==> src/rtl/control_sequencer.sv <==
// Hardwired fetch/decode/execute sequencer driving the Datapath control strobes.
// Optional single-step mode under `SINGLE_STEP_EN` (adds Step input and WAIT_STEP state).
module control_sequencer #(
    parameter int OPC_W = 5,
    parameter int CTL_W = 5
) (
    input  logic             Clock,
    input  logic             Reset,
    input  logic [31:0]      IR,
    input  logic             Mem_Ready,
    input  logic             Start,
    input  logic             Stop,
`ifdef SINGLE_STEP_EN
    input  logic             Step,
`endif
    output logic             PC_Out,
    output logic             ZLO_Out,
    output logic             MDR_Out,
    output logic             MAR_In,
    output logic             PC_In,
    output logic             MDR_In,
    output logic             IR_In,
    output logic             Y_In,
    output logic             Z_In,
    output logic             IncPC,
    output logic             Read,
    output logic             Gra,
    output logic             Grb,
    output logic             Grc,
    output logic             R_In,
    output logic             R_Out,
    output logic [CTL_W-1:0] CONTROL,
    output logic             Run
);

    typedef enum logic [3:0] {
        RESET_ST  = 4'd0,
        T0        = 4'd1,
        T1        = 4'd2,
        T2        = 4'd3,
        T3        = 4'd4,
        T4        = 4'd5,
        T5        = 4'd6,
        HALT      = 4'd7
`ifdef SINGLE_STEP_EN
        ,
        WAIT_STEP = 4'd8
`endif
    } state_e;

`ifdef SINGLE_STEP_EN
    localparam state_e INSTR_DONE = WAIT_STEP;
`else
    localparam state_e INSTR_DONE = T0;
`endif

    localparam logic [OPC_W-1:0] OPC_ADD  = OPC_W'(5'b01001);
    localparam logic [OPC_W-1:0] OPC_SUB  = OPC_W'(5'b01010);
    localparam logic [OPC_W-1:0] OPC_AND  = OPC_W'(5'b01011);
    localparam logic [OPC_W-1:0] OPC_OR   = OPC_W'(5'b01100);
    localparam logic [OPC_W-1:0] OPC_SHR  = OPC_W'(5'b01101);
    localparam logic [OPC_W-1:0] OPC_SHL  = OPC_W'(5'b01110);
    localparam logic [OPC_W-1:0] OPC_HALT = OPC_W'(5'b11011);

    state_e             state_q, state_d;
    logic [OPC_W-1:0]   opc_q, opc_d;
    logic [OPC_W-1:0]   ir_opc;
    logic               unused_ir;

    assign ir_opc    = IR[31 -: OPC_W];
    assign unused_ir = ^IR[31-OPC_W:0];

    function automatic logic is_alu(input logic [OPC_W-1:0] op);
        return op inside {OPC_ADD, OPC_SUB, OPC_AND, OPC_OR, OPC_SHR, OPC_SHL};
    endfunction

    function automatic logic [CTL_W-1:0] alu_ctl(input logic [OPC_W-1:0] op);
        logic [CTL_W-1:0] ctl;
        case (op)
            OPC_ADD: ctl = CTL_W'(0);
            OPC_SUB: ctl = CTL_W'(1);
            OPC_AND: ctl = CTL_W'(2);
            OPC_OR:  ctl = CTL_W'(3);
            OPC_SHR: ctl = CTL_W'(4);
            OPC_SHL: ctl = CTL_W'(5);
            default: ctl = '0;
        endcase
        return ctl;
    endfunction

    // Opcode is a data register: loaded in T3, consumed in T4, no reset needed.
    always_ff @(posedge Clock) begin
        if (Reset) begin
            state_q <= RESET_ST;
        end else begin
            state_q <= state_d;
        end
        opc_q <= opc_d;
    end

    always_comb begin
        state_d = state_q;
        opc_d   = opc_q;
        PC_Out  = 1'b0;
        ZLO_Out = 1'b0;
        MDR_Out = 1'b0;
        MAR_In  = 1'b0;
        PC_In   = 1'b0;
        MDR_In  = 1'b0;
        IR_In   = 1'b0;
        Y_In    = 1'b0;
        Z_In    = 1'b0;
        IncPC   = 1'b0;
        Read    = 1'b0;
        Gra     = 1'b0;
        Grb     = 1'b0;
        Grc     = 1'b0;
        R_In    = 1'b0;
        R_Out   = 1'b0;
        CONTROL = '0;
        Run     = (state_q != HALT) && (state_q != RESET_ST);

        case (state_q)
            RESET_ST: state_d = T0;
            T0: begin
                PC_Out  = 1'b1;
                MAR_In  = 1'b1;
                IncPC   = 1'b1;
                Z_In    = 1'b1;
                state_d = Stop ? HALT : T1;
            end
            // Reloading PC from an unchanged Z makes holding T1 during a stall harmless.
            T1: begin
                ZLO_Out = 1'b1;
                PC_In   = 1'b1;
                Read    = 1'b1;
                MDR_In  = 1'b1;
                if (Mem_Ready) state_d = T2;
            end
            T2: begin
                MDR_Out = 1'b1;
                IR_In   = 1'b1;
                state_d = T3;
            end
            T3: begin
                opc_d = ir_opc;
                if (is_alu(ir_opc)) begin
                    Grb     = 1'b1;
                    R_Out   = 1'b1;
                    Y_In    = 1'b1;
                    state_d = T4;
                end else if (ir_opc == OPC_HALT) begin
                    state_d = HALT;
                end else begin
                    state_d = INSTR_DONE;
                end
            end
            T4: begin
                Grc     = 1'b1;
                R_Out   = 1'b1;
                Z_In    = 1'b1;
                CONTROL = alu_ctl(opc_q);
                state_d = T5;
            end
            T5: begin
                ZLO_Out = 1'b1;
                Gra     = 1'b1;
                R_In    = 1'b1;
                state_d = INSTR_DONE;
            end
            HALT: begin
                if (Start) state_d = T0;
            end
`ifdef SINGLE_STEP_EN
            WAIT_STEP: begin
                if (Step) state_d = T0;
            end
`endif
            default: state_d = RESET_ST;
        endcase
    end

endmodule
==> config.mk <==
export PLATFORM = ihp-sg13g2
export DESIGN_NAME = control_sequencer
export DESIGN_NICKNAME = d
export VERILOG_FILES = /design/src/rtl/control_sequencer.sv
export SDC_FILE = /design/constraint.sdc
export NUM_CORES = 1
export LEC_CHECK = 0
export ABC_AREA = 1
export BUFFER_PORTS_ARGS = -buffer_cell sg13g2_buf_2
export CORE_AREA = 30 30 93 96
export CTS_CLUSTER_DIAMETER = 100
export CTS_CLUSTER_SIZE = 4
export DETAILED_ROUTE_END_ITERATION = 8
export DIE_AREA = 0 0 123 126
export GPL_ROUTABILITY_DRIVEN = 1
export REMOVE_ABC_BUFFERS = 1
export SYNTH_ARGS = -nofsm -noshare
export SYNTH_HDL_FRONTEND = slang
export SYNTH_SLANG_ARGS = --single-unit
==> constraint.sdc <==
create_clock -name Clock -period 0.9 [get_ports Clock]
set_clock_uncertainty 0.15 [all_clocks]
set_input_delay 0.045 -clock Clock [delete_from_list [all_inputs] [get_ports Clock]]
set_output_delay 0.045 -clock Clock [all_outputs]
set_load 0.03 [all_outputs]
==> ihp-sg13g2_excerpts/config.mk <==
# Excerpt of ihp-sg13g2/config.mk
# The design's config.mk overrides what is set with ?=.
export DONT_USE_CELLS += \
sg13g2_lgcp_1 \
sg13g2_sighold \
sg13g2_slgcp_1 \
sg13g2_dfrbp_2
export MIN_ROUTING_LAYER    ?= Metal2
export MAX_ROUTING_LAYER    ?= Metal5
==> ihp-sg13g2_excerpts/tech.lef <==
# Excerpt of ihp-sg13g2/lef/sg13g2_tech.lef
LAYER Metal2
  TYPE ROUTING ;
  DIRECTION VERTICAL ;
  PITCH 0.48 ;
  WIDTH 0.20 ;
END Metal2
LAYER Metal3
  TYPE ROUTING ;
  DIRECTION HORIZONTAL ;
  PITCH 0.42 ;
  WIDTH 0.20 ;
END Metal3
LAYER Metal4
  TYPE ROUTING ;
  DIRECTION VERTICAL ;
  PITCH 0.48 ;
  WIDTH 0.20 ;
END Metal4
LAYER Metal5
  TYPE ROUTING ;
  DIRECTION HORIZONTAL ;
  PITCH 0.42 ;
  WIDTH 0.20 ;
END Metal5
# Excerpt of ihp-sg13g2/lef/sg13g2_stdcell.lef
SITE CoreSite
  CLASS CORE ;
  SIZE 0.48 BY 3.78 ;
END CoreSite
==> ihp-sg13g2_excerpts/setRC.tcl <==
# Excerpt of ihp-sg13g2/setRC.tcl
# Resistance in kohm and capacitance in pF, per um of wire. Final timing uses extracted values instead.
set_layer_rc -layer Metal2 -resistance 2.53519E-03 -capacitance 1.69121E-04
set_layer_rc -layer Metal3 -resistance 1.54329E-03 -capacitance 1.82832E-04
set_layer_rc -layer Metal4 -resistance 6.31424E-04 -capacitance 1.66454E-04
set_layer_rc -layer Metal5 -resistance 6.84051E-04 -capacitance 8.57431E-05
set_wire_rc -signal -resistance 2.07259E-03 -capacitance 1.73072E-04
set_wire_rc -clock -resistance 2.48603E-03 -capacitance 1.44812E-04
==> ihp-sg13g2_excerpts/cells.lib <==
/* Excerpt of the cell library that the flow read, with its values unchanged. It holds, for a
   selection of cell families, the type with the most total area after synthesis of the first run.
   It also covers part of the worst setup path after layout of the first run. Delay tables are given
   for some arcs of that path. Everything else is left out. */
/* ihp-sg13g2/lib/sg13g2_stdcell_typ_1p20V_25C.lib */
library (sg13g2_stdcell_typ_1p20V_25C) {
  delay_model : table_lookup;
  capacitive_load_unit (1,pf);
  leakage_power_unit : "1pW";
  time_unit : "1ns";
  voltage_unit : "1V";
  input_threshold_pct_fall : 50;
  input_threshold_pct_rise : 50;
  nom_temperature : 25;
  nom_voltage : 1.2;
  output_threshold_pct_fall : 50;
  output_threshold_pct_rise : 50;
  slew_lower_threshold_pct_fall : 20;
  slew_lower_threshold_pct_rise : 20;
  slew_upper_threshold_pct_fall : 80;
  slew_upper_threshold_pct_rise : 80;
  operating_conditions (sg13g2_stdcell_typ_1p20V_25C) {
    process : 1;
    temperature : 25;
    voltage : 1.2;
  }
  lu_table_template (TIMING_DELAY_7x7ds1) {
    variable_1 : input_net_transition;
    variable_2 : total_output_net_capacitance;
  }
  cell (sg13g2_dfrbpq_1) {
    area : 48.9888;
    cell_leakage_power : 510.516;
    pin (Q) {
      direction : "output";
      function : "IQ";
      max_capacitance : 0.3;
    }
    pin (CLK) {
      direction : "input";
      capacitance : 0.00276968;
    }
    pin (D) {
      direction : "input";
      capacitance : 0.00141962;
    }
    pin (RESET_B) {
      direction : "input";
      capacitance : 0.00508666;
    }
    ff (IQ,IQN) {
      clear : "RESET_B'";
      clocked_on : "CLK";
      next_state : "D";
    }
  }
  cell (sg13g2_dfrbpq_2) {
    area : 50.8032;
    pin (Q) {
      direction : "output";
      function : "IQ";
      max_capacitance : 0.6;
      timing () {
        related_pin : "CLK";
        timing_sense : non_unate;
        timing_type : rising_edge;
        cell_fall (TIMING_DELAY_7x7ds1) {
          index_1 ("0.0186, 0.0966, 0.174, 0.3294, 0.6408, 1.263, 2.5074");
          index_2 ("0.001, 0.0468, 0.078, 0.1296, 0.216, 0.36, 0.6");
          values ( \
            "0.166796, 0.229169, 0.264228, 0.321604, 0.417295, 0.576601, 0.841756", \
            "0.204373, 0.266674, 0.301771, 0.359087, 0.454836, 0.614001, 0.879566", \
            "0.229688, 0.291984, 0.327085, 0.384473, 0.480137, 0.639458, 0.904642", \
            "0.266348, 0.328652, 0.363775, 0.42114, 0.516847, 0.676008, 0.941281", \
            "0.317347, 0.379652, 0.414753, 0.472102, 0.567793, 0.727, 0.992259", \
            "0.386113, 0.448498, 0.483598, 0.540978, 0.636648, 0.795895, 1.06114", \
            "0.47277, 0.535037, 0.570129, 0.627507, 0.723248, 0.882508, 1.14765" \
          );
        }
      }
    }
    pin (CLK) {
      direction : "input";
      capacitance : 0.00277906;
    }
    pin (D) {
      direction : "input";
      capacitance : 0.00142328;
    }
    pin (RESET_B) {
      direction : "input";
      capacitance : 0.00513072;
    }
    ff (IQ,IQN) {
      clear : "RESET_B'";
      clocked_on : "CLK";
      next_state : "D";
    }
  }
  cell (sg13g2_inv_2) {
    area : 7.2576;
    pin (Y) {
      direction : "output";
      function : "!(A)";
      max_capacitance : 0.6;
      timing () {
        related_pin : "A";
        timing_sense : negative_unate;
        timing_type : combinational;
        cell_rise (TIMING_DELAY_7x7ds1) {
          index_1 ("0.0186, 0.0966, 0.174, 0.3294, 0.6408, 1.263, 2.5074");
          index_2 ("0.001, 0.0468, 0.078, 0.1296, 0.216, 0.36, 0.6");
          values ( \
            "0.0178818, 0.0843021, 0.127549, 0.198992, 0.318416, 0.517816, 0.849262", \
            "0.0336635, 0.126716, 0.171697, 0.243441, 0.362913, 0.562381, 0.893961", \
            "0.0413265, 0.160105, 0.210484, 0.285225, 0.40538, 0.604393, 0.936297", \
            "0.0504743, 0.212087, 0.275556, 0.362528, 0.490817, 0.692684, 1.02415", \
            "0.0607632, 0.287058, 0.372857, 0.486796, 0.641531, 0.862875, 1.20346", \
            "0.0707555, 0.383972, 0.507, 0.661913, 0.86813, 1.14253, 1.5285", \
            "0.0768273, 0.504002, 0.678295, 0.903117, 1.18919, 1.56176, 2.05379" \
          );
        }
      }
    }
    pin (A) {
      direction : "input";
      capacitance : 0.00567488;
    }
  }
  cell (sg13g2_nand2_1) {
    area : 7.2576;
    cell_leakage_power : 81.2456;
    pin (Y) {
      direction : "output";
      function : "!(A*B)";
      max_capacitance : 0.3;
    }
    pin (A) {
      direction : "input";
      capacitance : 0.00288593;
    }
    pin (B) {
      direction : "input";
      capacitance : 0.00297812;
    }
  }
  cell (sg13g2_nand3_1) {
    area : 9.072;
    pin (Y) {
      direction : "output";
      function : "!(A*B*C)";
      max_capacitance : 0.3;
      timing () {
        related_pin : "A";
        timing_sense : negative_unate;
        timing_type : combinational;
        cell_fall (TIMING_DELAY_7x7ds1) {
          index_1 ("0.0186, 0.0966, 0.174, 0.3294, 0.6408, 1.263, 2.5074");
          index_2 ("0.001, 0.0234, 0.039, 0.0648, 0.108, 0.18, 0.3");
          values ( \
            "0.0439296, 0.180243, 0.273306, 0.426913, 0.684112, 1.11264, 1.82685", \
            "0.0694206, 0.217081, 0.310674, 0.464647, 0.722055, 1.15111, 1.86538", \
            "0.0856332, 0.252329, 0.347774, 0.502035, 0.759518, 1.18809, 1.90242", \
            "0.108146, 0.311207, 0.416124, 0.575859, 0.834069, 1.2623, 1.97746", \
            "0.140848, 0.401689, 0.527262, 0.708536, 0.98259, 1.41476, 2.12781", \
            "0.187646, 0.531913, 0.692326, 0.915855, 1.23504, 1.70455, 2.43509", \
            "0.254861, 0.712685, 0.926169, 1.21319, 1.61689, 2.17871, 2.99382" \
          );
        }
      }
    }
    pin (A) {
      direction : "input";
      capacitance : 0.00287977;
    }
    pin (B) {
      direction : "input";
      capacitance : 0.00300949;
    }
    pin (C) {
      direction : "input";
      capacitance : 0.00297917;
    }
  }
  cell (sg13g2_nor2_1) {
    area : 7.2576;
    cell_leakage_power : 82.9235;
    pin (Y) {
      direction : "output";
      function : "!(A+B)";
      max_capacitance : 0.3;
    }
    pin (A) {
      direction : "input";
      capacitance : 0.00304068;
    }
    pin (B) {
      direction : "input";
      capacitance : 0.00291906;
    }
  }
}
Yosys cells after proc, flatten, opt, wreduce, memory -nomap -nowiden
Index checks and enable logic that the tools add are counted.
{"block": "word_totals", "reg_bits": 9, "latchBits": 0, "ramBits": 0, "rom_bits": 0, "inputBits": 37, "out_inout_bits": 22, "wordCells": 50, "mem_count": 0}
{"block": "classes", "addsub": 0, "mul": 0, "div_mod_pow": 0, "n_lt_le_gt_ge": 0, "n_eq_ne": 22, "shifts": 0, "mux": 18, "n_bitwise": 0, "reduce_logical": 8}
{"op": "$eq A5 B4 Y1 const B", "count": 11}
{"op": "$pmux W4 S7", "count": 1}
{"op": "$eq A4 B3 Y1 const B", "count": 4}
{"op": "$pmux W3 S5", "count": 1}
{"op": "$mux W3", "count": 4}
{"op": "$mux W1", "count": 9}
{"op": "$eq A4 B2 Y1 const B", "count": 2}
{"op": "$mux W4", "count": 2}
{"op": "$reduce_bool A6 Y1", "count": 1}
{"op": "$reduce_or A2 Y1", "count": 3}
{"op": "$eq A5 B5 Y1 const B", "count": 1}
{"op": "$eq A4 B1 Y1 const B", "count": 1}
{"op": "$logic_not A4 Y1", "count": 1}
{"op": "$ne A2 B2 Y1 const B", "count": 2}
{"op": "$ne A4 B3 Y1 const B", "count": 1}
{"op": "$reduce_bool A4 Y1", "count": 1}
{"op": "$pmux W1 S2", "count": 1}
{"op": "$reduce_and A2 Y1", "count": 1}
{"op": "$logic_and A1 B1 Y1", "count": 1}

Logic depth before layout (Yosys ltp)
Gate-level depths: netlist of the first run.
{"block": "logic_depth", "word_depth": 4, "ltp_mapped": 7, "ltp_nobuf": 7}

Worst setup path before layout of the first run
No wires, ideal clock.
{"block": "synth_timing", "path_kind": "register to output", "start": "register state_q[2]", "end": "output CONTROL[0]", "arrival_ns": 0.978, "t_required_ns": 0.705, "path_slack_ns": -0.273, "stages_incl_launch_ff": 5, "path_buffers": 0, "path_cell_list": "dfrbpq_1 -> nand3_1 -> inv_2 -> nand3b_1 -> nor3_1"}
{"block": "synth_via", "elab_chain_cells": 2}
{"element": "start, declared", "line": "65", "source": "state_e state_q, state_d;"}
{"element": "start signal, assigned", "line": "96", "source": "state_q <= state_d;"}
{"element": "$eq A4 B3 Y1", "line": "123", "source": "case (state_q)"}
{"element": "$mux W3", "line": "123"}
{"element": "end, declared", "line": "32", "source": "output logic [CTL_W-1:0] CONTROL,"}
No other way between the ends.

Final worst setup path of the first run
{"block": "layout_timing", "start": "register state_q[1]", "end": "output CONTROL[0]"}
Same word-level chain as after synthesis.

The excerpt's cells in the synthesized netlist of the first run
{"cell": "dfrbpq_1", "count": 8, "total_area_um2": 391.9}
{"cell": "nor2_1", "count": 14, "total_area_um2": 101.6}
{"cell": "nand2_1", "count": 11, "total_area_um2": 79.8}
{"cell": "nand3_1", "count": 2, "total_area_um2": 18.1}
{"cell": "inv_2", "count": 2, "total_area_um2": 14.5}
{"cell": "types not in the excerpt (15)", "count": 50, "total_area_um2": 451.7}
{"cell": "all cells", "count": 87, "total_area_um2": 1057.8}

Slew, load and delay along the final worst setup path of the first run
Loads are pin plus wire capacitance. Wire resistance can move a delay away from a plain table lookup.
{"block": "layout_path_start", "path_kind": "register to output", "launch_clk_at_ns": 0.1589}
{"cell": "dfrbpq_2", "arc": "CLK -> Q", "edges": "rise -> fall", "input_wire_delay_ns": 0.0000, "in_slew_ns": 0.0584, "fanout": 2, "output_load_pF": 0.0129, "arc_delay_ns": 0.2021, "t_out_ns": 0.3610}
{"cell": "inv_2", "arc": "A -> Y", "edges": "fall -> rise", "input_wire_delay_ns": 0.0001, "in_slew_ns": 0.0330, "fanout": 2, "output_load_pF": 0.0097, "arc_delay_ns": 0.0344, "t_out_ns": 0.3954}
{"cell": "nand3_1", "arc": "A -> Y", "edges": "rise -> fall", "input_wire_delay_ns": 0.0001, "in_slew_ns": 0.0287, "fanout": 2, "output_load_pF": 0.0095, "arc_delay_ns": 0.0996, "t_out_ns": 0.4951}
{"cell": "inv_2", "arc": "A -> Y", "edges": "fall -> rise", "input_wire_delay_ns": 0.0001, "in_slew_ns": 0.0996, "fanout": 2, "output_load_pF": 0.0114, "arc_delay_ns": 0.0554, "t_out_ns": 0.5505}
{"cell": "nand3b_1", "arc": "B -> Y", "edges": "rise -> fall", "input_wire_delay_ns": 0.0002, "in_slew_ns": 0.0433, "fanout": 1, "output_load_pF": 0.0042, "arc_delay_ns": 0.0839, "t_out_ns": 0.6346}
{"cell": "buf_4", "arc": "A -> X", "edges": "fall -> fall", "input_wire_delay_ns": 0.0000, "in_slew_ns": 0.0627, "fanout": 3, "output_load_pF": 0.0171, "arc_delay_ns": 0.0948, "t_out_ns": 0.7295}
{"cell": "nor3_1", "arc": "B -> Y", "edges": "fall -> rise", "input_wire_delay_ns": 0.0002, "in_slew_ns": 0.0287, "fanout": 1, "output_load_pF": 0.0039, "arc_delay_ns": 0.1000, "t_out_ns": 0.8297}
{"cell": "buf_2", "arc": "A -> X", "edges": "rise -> rise", "input_wire_delay_ns": 0.0000, "in_slew_ns": 0.0874, "fanout": 1, "output_load_pF": 0.0344, "arc_delay_ns": 0.1404, "t_out_ns": 0.9701}
{"block": "layout_capture", "arrival_ns": 0.9708, "t_required_ns": 0.7050, "path_slack_ns": -0.2658}

==> results.md, run 1 <==
- Root Driver: buf_2
- CTS tree: done
- Peak VDD IR: 7.40 mV
- Status: finished with violations
- TritonRoute pass-1 iters: 3
- Switching Power: 545 µW
- Final Net Count: 200
- Yosys warning total: 1
- CP Capture Type: output port
- Final core utilization: 56.2%
- Post-route ant nets: 0
- Clock sinks: 8
- Rel. slew slack: 94.1%
- Post-DP HPWL: 2590 µm
- CP cell instances: inv_2 > nand3_1 > inv_2 > nand3b_1 > buf_4 > nor3_1 > buf_2
- Wl on Metal2: 2420 µm
- Maximum clock rate: 858 MHz
- Die area: 0.0155 mm²
- Synth Area per Inst: 12.2 µm²
- Clock buffer depth: 2
- Largest stage delay, worst path: 0.20 ns
- Metal3 WL: 1370 µm
- Clock-pin slew on the worst setup and hold paths: 0.06 ns
- Initial Util: 26.4%
- Antenna violations before repair: 0
- Measured slew at the worst slew-check pin: 0.148 ns
- FF+latch count, synth: 8
- Via/cell ratio: 4.80
- Gr ovfl total: 0
- Clock Latency Late Sink: 0.16 ns
- Cell mode on critical path: inv_2
- Synth Flop Type: dfrbpq_1
- Total CTS buffers: 3
- Logic pwr share: 50.5%
- # diodes: 0
- Worst Setup Slack, final: -0.266 ns
- Gate Count Post-Synth: 87
- Critical Path Fanout Max: 3
- PortBufs: 29
- First-pass GRT wire length: 5130 µm
- Die Y: 126 µm
- Register area share after synthesis: 37.1%
- Fin. Hold Viols: 0
- RSZ-0062 raised after global routing: yes
- Placement Setup Slack: -0.126 ns
- Clock power frac: 8.6%
- H-tree depth: 1
- Fin crit period: 1.17 ns
- # rows: 17
- CP top delay family: buffers and inverters
- Crit start category: register
- Pleak: 0.142 µW
- Global Route Usage Sum: 3.13%
- DR iter-0 viols: 54
- Pins over their slew limit: 0
- Vias in the first global route: 747
- Drt total wl: 3890 µm
- WL/cell: 24.1 µm
- Max-fanout violation count: 0
- Critical path class: register to output port
- Sw Ratio: 31.1%
- Internal: 1210 µW
- Synth cell types: 20
- Seq pwr share: 40.9%
- Failing checks: negative setup slack
- Crit path arrival time: 0.97 ns
- GP Congestion: 0.518
- Post-Syn Area: 0.00106 mm²
- CORE AREA: 0.00401 mm²
- Layout cell share with drive strength beyond 1: 50.3%
- Max_cap viols: 0
- Largest net degree at the start of global routing: 6
- Worst EP required: 0.70 ns
- Metal4 wire length: 97 µm
- N_taps: 0
- Die Wd: 123 µm
- Io pins: 59
- CP max stage cell: dfrbpq_2
- Final period util: 130%
- Buf+Inv Stages, Crit Path: 4
- P per Cell Area: 777 mW/mm²
- Power Total: 1750 µW
- Final setup fails: 28
- DRC: 0
- P&R area growth vs syn: 113%
- Via Count: 772
- Min-Delay Path Class: input port to register
cells in the mapped netlist (2+ instances only):
master,count,area share [%]
nor2_2,2,2.1
nand3_1,2,1.7
nor2b_2,3,3.6
nand2_1,11,7.5
o21ai_1,3,2.6
nor2b_1,2,1.7
nand2_2,4,4.1
inv_2,2,1.4
inv_1,12,6.2
mux2_1,2,3.4
dfrbpq_1,8,37
nor3_1,7,6.0
buf_1,9,6.2
nor2_1,14,9.6
registers in the layout, indices dropped and copies added, names as in the netlist:
signal and flops:
opc_q 5, state_q 3
metal layers:
metal   track usage, %  vias to the layer above  part of all wire, %
Metal5               0                        -                    0
Metal4               0                        0                  2.5
Metal3            4.28                       16                   35
Metal2            8.84                      352                   62
Metal1               -                      404                    -
worst register-to-register path: stages, from the launching register on:
cell and delay, ns:
dfrbpq_2 0.20, buf_8 0.08, buf_8 0.07, buf_1 0.06, nand3_1 0.05, buf_1 0.08, nand2_1 0.05, nor2_1 0.09
nand2_1 0.08, nor2_1 0.09, nor2b_2 0.04
final cells by class:
type                       instances  area (µm²)
fill                             197        1750
timing repair buffer              72        1080
multi-input combinational         54         561
sequential                         8         397
inverter                          14         114
tie                               10        72.6
clock buffer                       3        27.2
cell families after synthesis:
| family | count (synthesis) | share of synthesized area (%) |
|---|---|---|
| AO/OA/AOI/OAI | 5 | 4.80 |
| buffers and inverters | 23 | 13.7 |
| flip-flops | 8 | 37.1 |
| multiplexers | 2 | 3.43 |
| other | 2 | 1.37 |
| AND/OR/NAND/NOR | 47 | 39.6 |
power groups by stage:
stage	combinational [µW]	clock, µW	sequential (µW)
2_1_floorplan	314	0	714
3_3_place_gp	502	0	718
3_5_place_dp	519	0	721
4_1_cts	766	148	713
5_1_grt	938	171	724
6_report	885	150	717
per-stage QoR:
step	instance area, µm²	hold slack (ns)	TNS (ns)	instances
after floorplan	1050	-0.0514	-2.53	86
after global placement	1490	0.0245	-0.564	138
after detailed placement	1490	0.0281	-0.856	138
after CTS	2050	0.0132	-4.75	153
after global routing	2260	0.0401	-7.23	161
final	2260	0.0413	-5.50	161
final timing paths:
check	start	end	slack (ns)	cells past startpoint
worst max-delay path	state_q[1]	CONTROL[0]	-0.27	7
worst min-delay path	Stop	state_q[0]	0.04	5
worst max register to register	state_q[0]	state_q[2]	-0.25	10
worst min register to register	opc_q[3]	opc_q[3]	0.15	2
cells in the final DEF, fill, tap and decap left out, drive strengths merged:
cell and n:
tielo 2, nand2 15, tiehi 8, nor4 1, dfrbpq 8, nor2 16, inv 14, a21o 1
o21ai 3, a22oi 1, nand3b 1, nor3 7, nor2b 5, dlygate4sd3 5, buf 70, mux2 2
nand3 2
timing repair:
action                                 in CTS  in global routing
hold buffers                                5                  0
pin swaps                                   4                  4
setup endpoints to repair                  28                 28
endpoints found under the hold margin       7                  0
resized for setup                          65                 18
setup buffers                              11                  8
Note: power is estimated with default switching activity, not from simulation.
==> run 2: changes to the inputs <==
==> constraint.sdc (replaced) <==
create_clock -name Clock -period 1 [get_ports Clock]
set_clock_uncertainty 0.15 [all_clocks]
set_input_delay 0.05 -clock Clock [delete_from_list [all_inputs] [get_ports Clock]]
set_output_delay 0.05 -clock Clock [all_outputs]
set_load 0.03 [all_outputs]
==> run 2 against run 1 <==
Combinational power down 33%; highest routed layer unchanged; routed wire length is 18% lower; cell count down 14%; worst setup slack improved by 0.070 ns; the flow still finishes with violations (negative setup slack); sequential power fell by 9.2%; largest cell class unchanged; via count down 15%; worst hold slack better by 0.015 ns; design area decreased by 19%; critical path type unchanged; critical path depth is 1 lower; clock-buffer cell count unchanged; die area stayed put; flip-flop and latch count unchanged.
==> results.md, run 2 (synthesis results as in run 1) <==
- Rel. slew slack: 93.2%
- Vias in the first global route: 677
- Global Route Usage Sum: 2.70%
- GP Congestion: 0.522
- Clock-pin slew on the worst setup and hold paths: 0.05 ns
- Sw Ratio: 30.8%
- Critical Path Fanout Max: 3
- Initial Util: 26.4%
- Post-route ant nets: 0
- H-tree depth: 1
- Seq pwr share: 47.7%
- Crit path arrival time: 1.00 ns
- Maximum clock rate: 836 MHz
- Failing checks: negative setup slack
- Measured slew at the worst slew-check pin: 0.170 ns
- Die Y: 126 µm
- CP max stage cell: dfrbpq_2
- Post-DP HPWL: 2390 µm
- P per Cell Area: 746 mW/mm²
- Largest register FFs: 5
- Pins over their slew limit: 0
- Fin. Hold Viols: 0
- P&R area growth vs syn: 73.1%
- Regs by FF count: opc_q x5, state_q x3
- Min-Delay Path Class: input port to register
- First-pass GRT wire length: 4560 µm
- Commonest non-fill, non-tap cell in the layout: buf_2
- Gr ovfl total: 0
- Biggest register: opc_q
- Max-fanout violation count: 0
- Fin crit period: 1.20 ns
- Die area: 0.0155 mm²
- Io pins: 59
- Commonest non-fill, non-tap cells in the layout: buf_2, buf_8, nor2_1, inv_1
- Worst Setup Slack, final: -0.196 ns
- CORE AREA: 0.00401 mm²
- Clock power frac: 9.1%
- PortBufs: 29
- Clock Latency Late Sink: 0.15 ns
- Switching Power: 421 µW
- # rows: 17
- Final setup fails: 17
- CTS tree: done
- Status: finished with violations
- CP Capture Type: output port
- Peak VDD IR: 10.2 mV
- Final core utilization: 45.7%
- Placement Setup Slack: -0.0141 ns
- Max_cap viols: 0
- Critical path class: register to output port
- Worst hold margin: 0.0567 ns
- Total CTS buffers: 3
- TritonRoute pass-1 iters: 4
- CP cell instances: inv_2 > nand3_1 > inv_2 > nand3b_1 > nor4_2 > buf_2
- Clock sinks: 8
- Cell mode on critical path: inv_2
- Antenna violations before repair: 0
- Internal: 945 µW
- WL/cell: 23.1 µm
- RSZ-0062 raised after global routing: yes
- Largest net degree at the start of global routing: 8
- Final period util: 120%
- DR iter-0 viols: 28
- Die Wd: 123 µm
- Worst EP required: 0.80 ns
- Filler cells: 253
- Clock buffer depth: 2
- Area of the multi-input gates: 539 µm²
- Root Driver: buf_2
- Layout cell share with drive strength beyond 1: 47.8%
- Final Net Count: 177
- N_taps: 0
- Largest stage delay, worst path: 0.19 ns
- # diodes: 0
- Via/cell ratio: 4.74
- Via Count: 654
- Logic pwr share: 43.3%
- Reg area: 397 µm²
- DRC: 0
- Crit start category: register
- Drt total wl: 3190 µm
- Pleak: 0.152 µW
## run 2: cell type report
cell class | count | area share, %
clock buffer | 3 | 1.49
timing repair buffer | 49 | 38.6
multi-input combinational | 54 | 29.4
sequential | 8 | 21.7
inverter | 14 | 4.86
tie | 10 | 3.96
## run 2: final timing paths
path	start	end	slack [ns]	depth (start not counted)
setup reg to reg	state_q[1]	state_q[2]	-0.15	10
setup / recovery	state_q[1]	CONTROL[2]	-0.20	6
hold / removal	Stop	state_q[0]	0.06	5
hold reg to reg	opc_q[3]	opc_q[3]	0.16	2
## run 2: worst max-delay path: cells and delay by family (launching register included)
family | cells | cell delay (ns)
buf+inv | 3 | 0.25
flops | 1 | 0.19
simple gates | 3 | 0.41
## run 2: per-layer routing
metal / wire length (µm) / vias up / track usage (%)
Metal1: - / 359 / -
Metal3: 1050 / 27 / 3.65
Metal2: 2020 / 268 / 7.68
Metal4: 118 / 0 / 0
Metal5: 0 / - / 0
## run 2: timing repair
action	in CTS	in global routing
cloned	0	0
gates resized for setup	27	21
endpoints found under the setup margin	15	27
pin swaps	1	3
hold buffers	6	0
endpoints found under the hold margin	8	0
setup buffers	11	0
## run 2: stage by stage
step / total power, µW / setup TNS, ns / area (µm²) / instances
floorplan: 925 / -1.44 / 1050 / 86
global placement: 1070 / 0 / 1380 / 122
detailed placement: 1090 / -0.0192 / 1380 / 122
CTS: 1300 / -1.65 / 1730 / 142
global route: 1440 / -3.09 / 1830 / 138
finish: 1370 / -1.91 / 1830 / 138
## run 2: power groups by stage
stage | combinational, µW | sequential [µW] | clock [µW]
2_1_floorplan | 282 | 643 | 0
3_3_place_gp | 426 | 645 | 0
3_5_place_dp | 437 | 650 | 0
4_1_cts | 523 | 646 | 136
5_1_grt | 638 | 660 | 143
6_report | 591 | 651 | 124
==> run 3: changes to the inputs <==
--- a/config.mk
+++ b/config.mk
@@ -8,6 +8,7 @@
 export ABC_AREA = 1
 export BUFFER_PORTS_ARGS = -buffer_cell sg13g2_buf_2
 export CORE_AREA = 30 30 93 96
+export CTS_BUF_LIST = sg13g2_buf_8 sg13g2_buf_16
 export CTS_CLUSTER_DIAMETER = 100
 export CTS_CLUSTER_SIZE = 4
 export DETAILED_ROUTE_END_ITERATION = 8
==> run 3 against run 2 <==
The flow still finishes with violations (negative setup slack); via count shrank 5.2%; die area unchanged; clock-buffer cell count unchanged; design area fell by 4.1%; worst setup slack improved by 0.059 ns; routed wire length decreased by 9.5%; non-clock buffer count did not move; clock power grew 150%; flip-flop and latch count did not move; power increased by 8.5%.
==> results.md, run 3 (synthesis results as in run 1) <==
- # rows: 17
- Clock Latency Late Sink: 0.12 ns
- Placed Area: 0.00138 mm²
- Worst hold margin: 0.00305 ns
- Worst EP required: 0.80 ns
- H-tree depth: 1
- R2r worst-path depth: 10
- Sw Ratio: 28.4%
- Filler cells: 251
- CP cell instances: inv_2 > nand3_1 > inv_2 > nand3b_1 > nor4_2 > buf_2
- Max_cap viols: 0
- Switching Power: 420 µW
- Hold Path End: opc_q[3]
- PortBufs: 29
- R2R Setup Slk: -0.10 ns
- Critical Path Fanout Max: 3
- TritonRoute pass-1 iters: 4
- Failing checks: negative setup slack
- Pleak: 0.156 µW
- Min-Delay Path Class: input port to register
- Cell mode on critical path: inv_2
- Rel. slew slack: 93.6%
- Maximum clock rate: 879 MHz
- Total CTS buffers: 3
- Layout cell share with drive strength beyond 1: 44.9%
- R2r endpoint: state_q[2]
- P per Cell Area: 843 mW/mm²
- Post-route ant nets: 0
- Status: finished with violations
- Hold_sp: IR[30]
- Vias in the first global route: 689
- DRC: 0
- Commonest non-fill, non-tap cell in the layout: buf_2
- Logic pwr share: 35.5%
- CP Capture Type: output port
- First-pass GRT wire length: 4510 µm
- Biggest register: opc_q
- RSZ-0062 raised after global routing: yes
- Measured slew at the worst slew-check pin: 0.161 ns
- RR Startpoint: state_q[1]
- Commonest non-fill, non-tap cells in the layout: buf_2, nor2_1, buf_8, buf_1, inv_1
- P&R area growth vs syn: 66.0%
- Largest register FFs: 5
- Seq pwr share: 43.9%
- Global Route Usage Sum: 2.71%
- CTS tree: done
- Reg area: 396 µm²
- GP Congestion: 0.522
- Die Wd: 123 µm
- Io pins: 59
- Final period util: 114%
- Regs by FF count: opc_q x5, state_q x3
- Placement Setup Slack: -0.0141 ns
- Clock-pin slew on the worst setup and hold paths: 0.02 ns
- Largest net degree at the start of global routing: 8
- Cell area after layout: 0.00176 mm²
- Gr ovfl total: 0
- # diodes: 0
- Root Driver: buf_8
- Fin. Hold Viols: 0
- Area of the multi-input gates: 535 µm²
- Clock buffer depth: 2
- Final Net Count: 177
- Clock sinks: 8
- DR iter-0 viols: 37
- Drt total wl: 2890 µm
- Via/cell ratio: 4.49
- Pins over their slew limit: 0
- Critical path class: register to output port
- Fin crit period: 1.14 ns
- Clock power frac: 20.5%
- Post-DP HPWL: 2390 µm
- Via Count: 620
- WHS Path Cells: 3
- Peak VDD IR: 10.3 mV
- Crit path arrival time: 0.94 ns
- Largest stage delay, worst path: 0.18 ns
- CP max stage cell: dfrbpq_2
- Die area: 0.0155 mm²
- Internal: 1060 µW
- Antenna violations before repair: 0
- Setup tns final: -1.10 ns
- Power Total: 1480 µW
- WL/cell: 20.9 µm
- Initial Util: 26.4%
- Die Y: 126 µm
- Worst Setup Slack, final: -0.137 ns
- N_taps: 0
- Crit start category: register
- Max-fanout violation count: 0
- CORE AREA: 0.00401 mm²
- Final setup fails: 16
==> run 3: changes by cell type in the layout (fill, tap and decap cells not counted) <==
cell,before,now
buf_1,6,10
buf_8,15,11
buf_4,2,4
dlygate4sd3_1,6,4
dfrbpq_1,5,6
dfrbpq_2,3,2
nand2_1,7,8
nand2_2,8,7
==> run 3: repair_timing <==
action / in CTS / in global routing
resized for setup: 24 / 9
setup endpoints to repair: 11 / 26
hold buffers: 4 / 0
pin swaps: 3 / 2
setup buffers: 11 / 1
hold endpoints to repair: 6 / 0
==> run 3: worst max path at each step <==
stage	startpoint	endpoint	slack (ns)
2_1_floorplan	state_q[0]	state_q[1]	-0.44
3_3_place_gp	state_q[1]	opc_q[1]	0.01
3_5_place_dp	state_q[0]	CONTROL[2]	-0.01
4_1_cts	state_q[1]	CONTROL[2]	-0.14
5_1_grt	state_q[1]	CONTROL[2]	-0.22
6_report	state_q[1]	CONTROL[2]	-0.14
==> run 3: final cells by class <==
cell class,instances,share of cell area (%)
inverters,14,5.06
clock buffers,3,4.03
flip-flops and latches,8,22.5
multi-input cells,54,30.5
tie cells,10,4.13
repair buffers,49,33.8
==> run 3: power groups by stage <==
stage,Clock (µW),Sequential [µW],Combinational [µW]
floorplan,0,643,282
global placement,0,645,426
detailed placement,0,650,437
CTS,314,649,511
global route,328,661,575
finish,304,651,526
==> run 3: worst max-delay path: cells and delay by family (launching register included) <==
| family | cells | cell delay [ns] |
|---|---|---|
| buf+inv | 3 | 0.23 |
| flops | 1 | 0.18 |
| simple gates | 3 | 0.40 |
==> run 3: routing by layer <==
layer	wire, µm	GRT usage [%]	share of wire, %
Metal2	1850	7.47	64
Metal4	39	0	1.4
Metal5	0	0	0
Metal3	999	3.83	35
==> run 3: per-stage QoR <==
stage          std cells  util (%)
6_report             138      43.8
2_1_floorplan         86         -
4_1_cts              140      43.1
5_1_grt              138      43.8
3_5_place_dp         122      34.5
3_3_place_gp         122      34.5
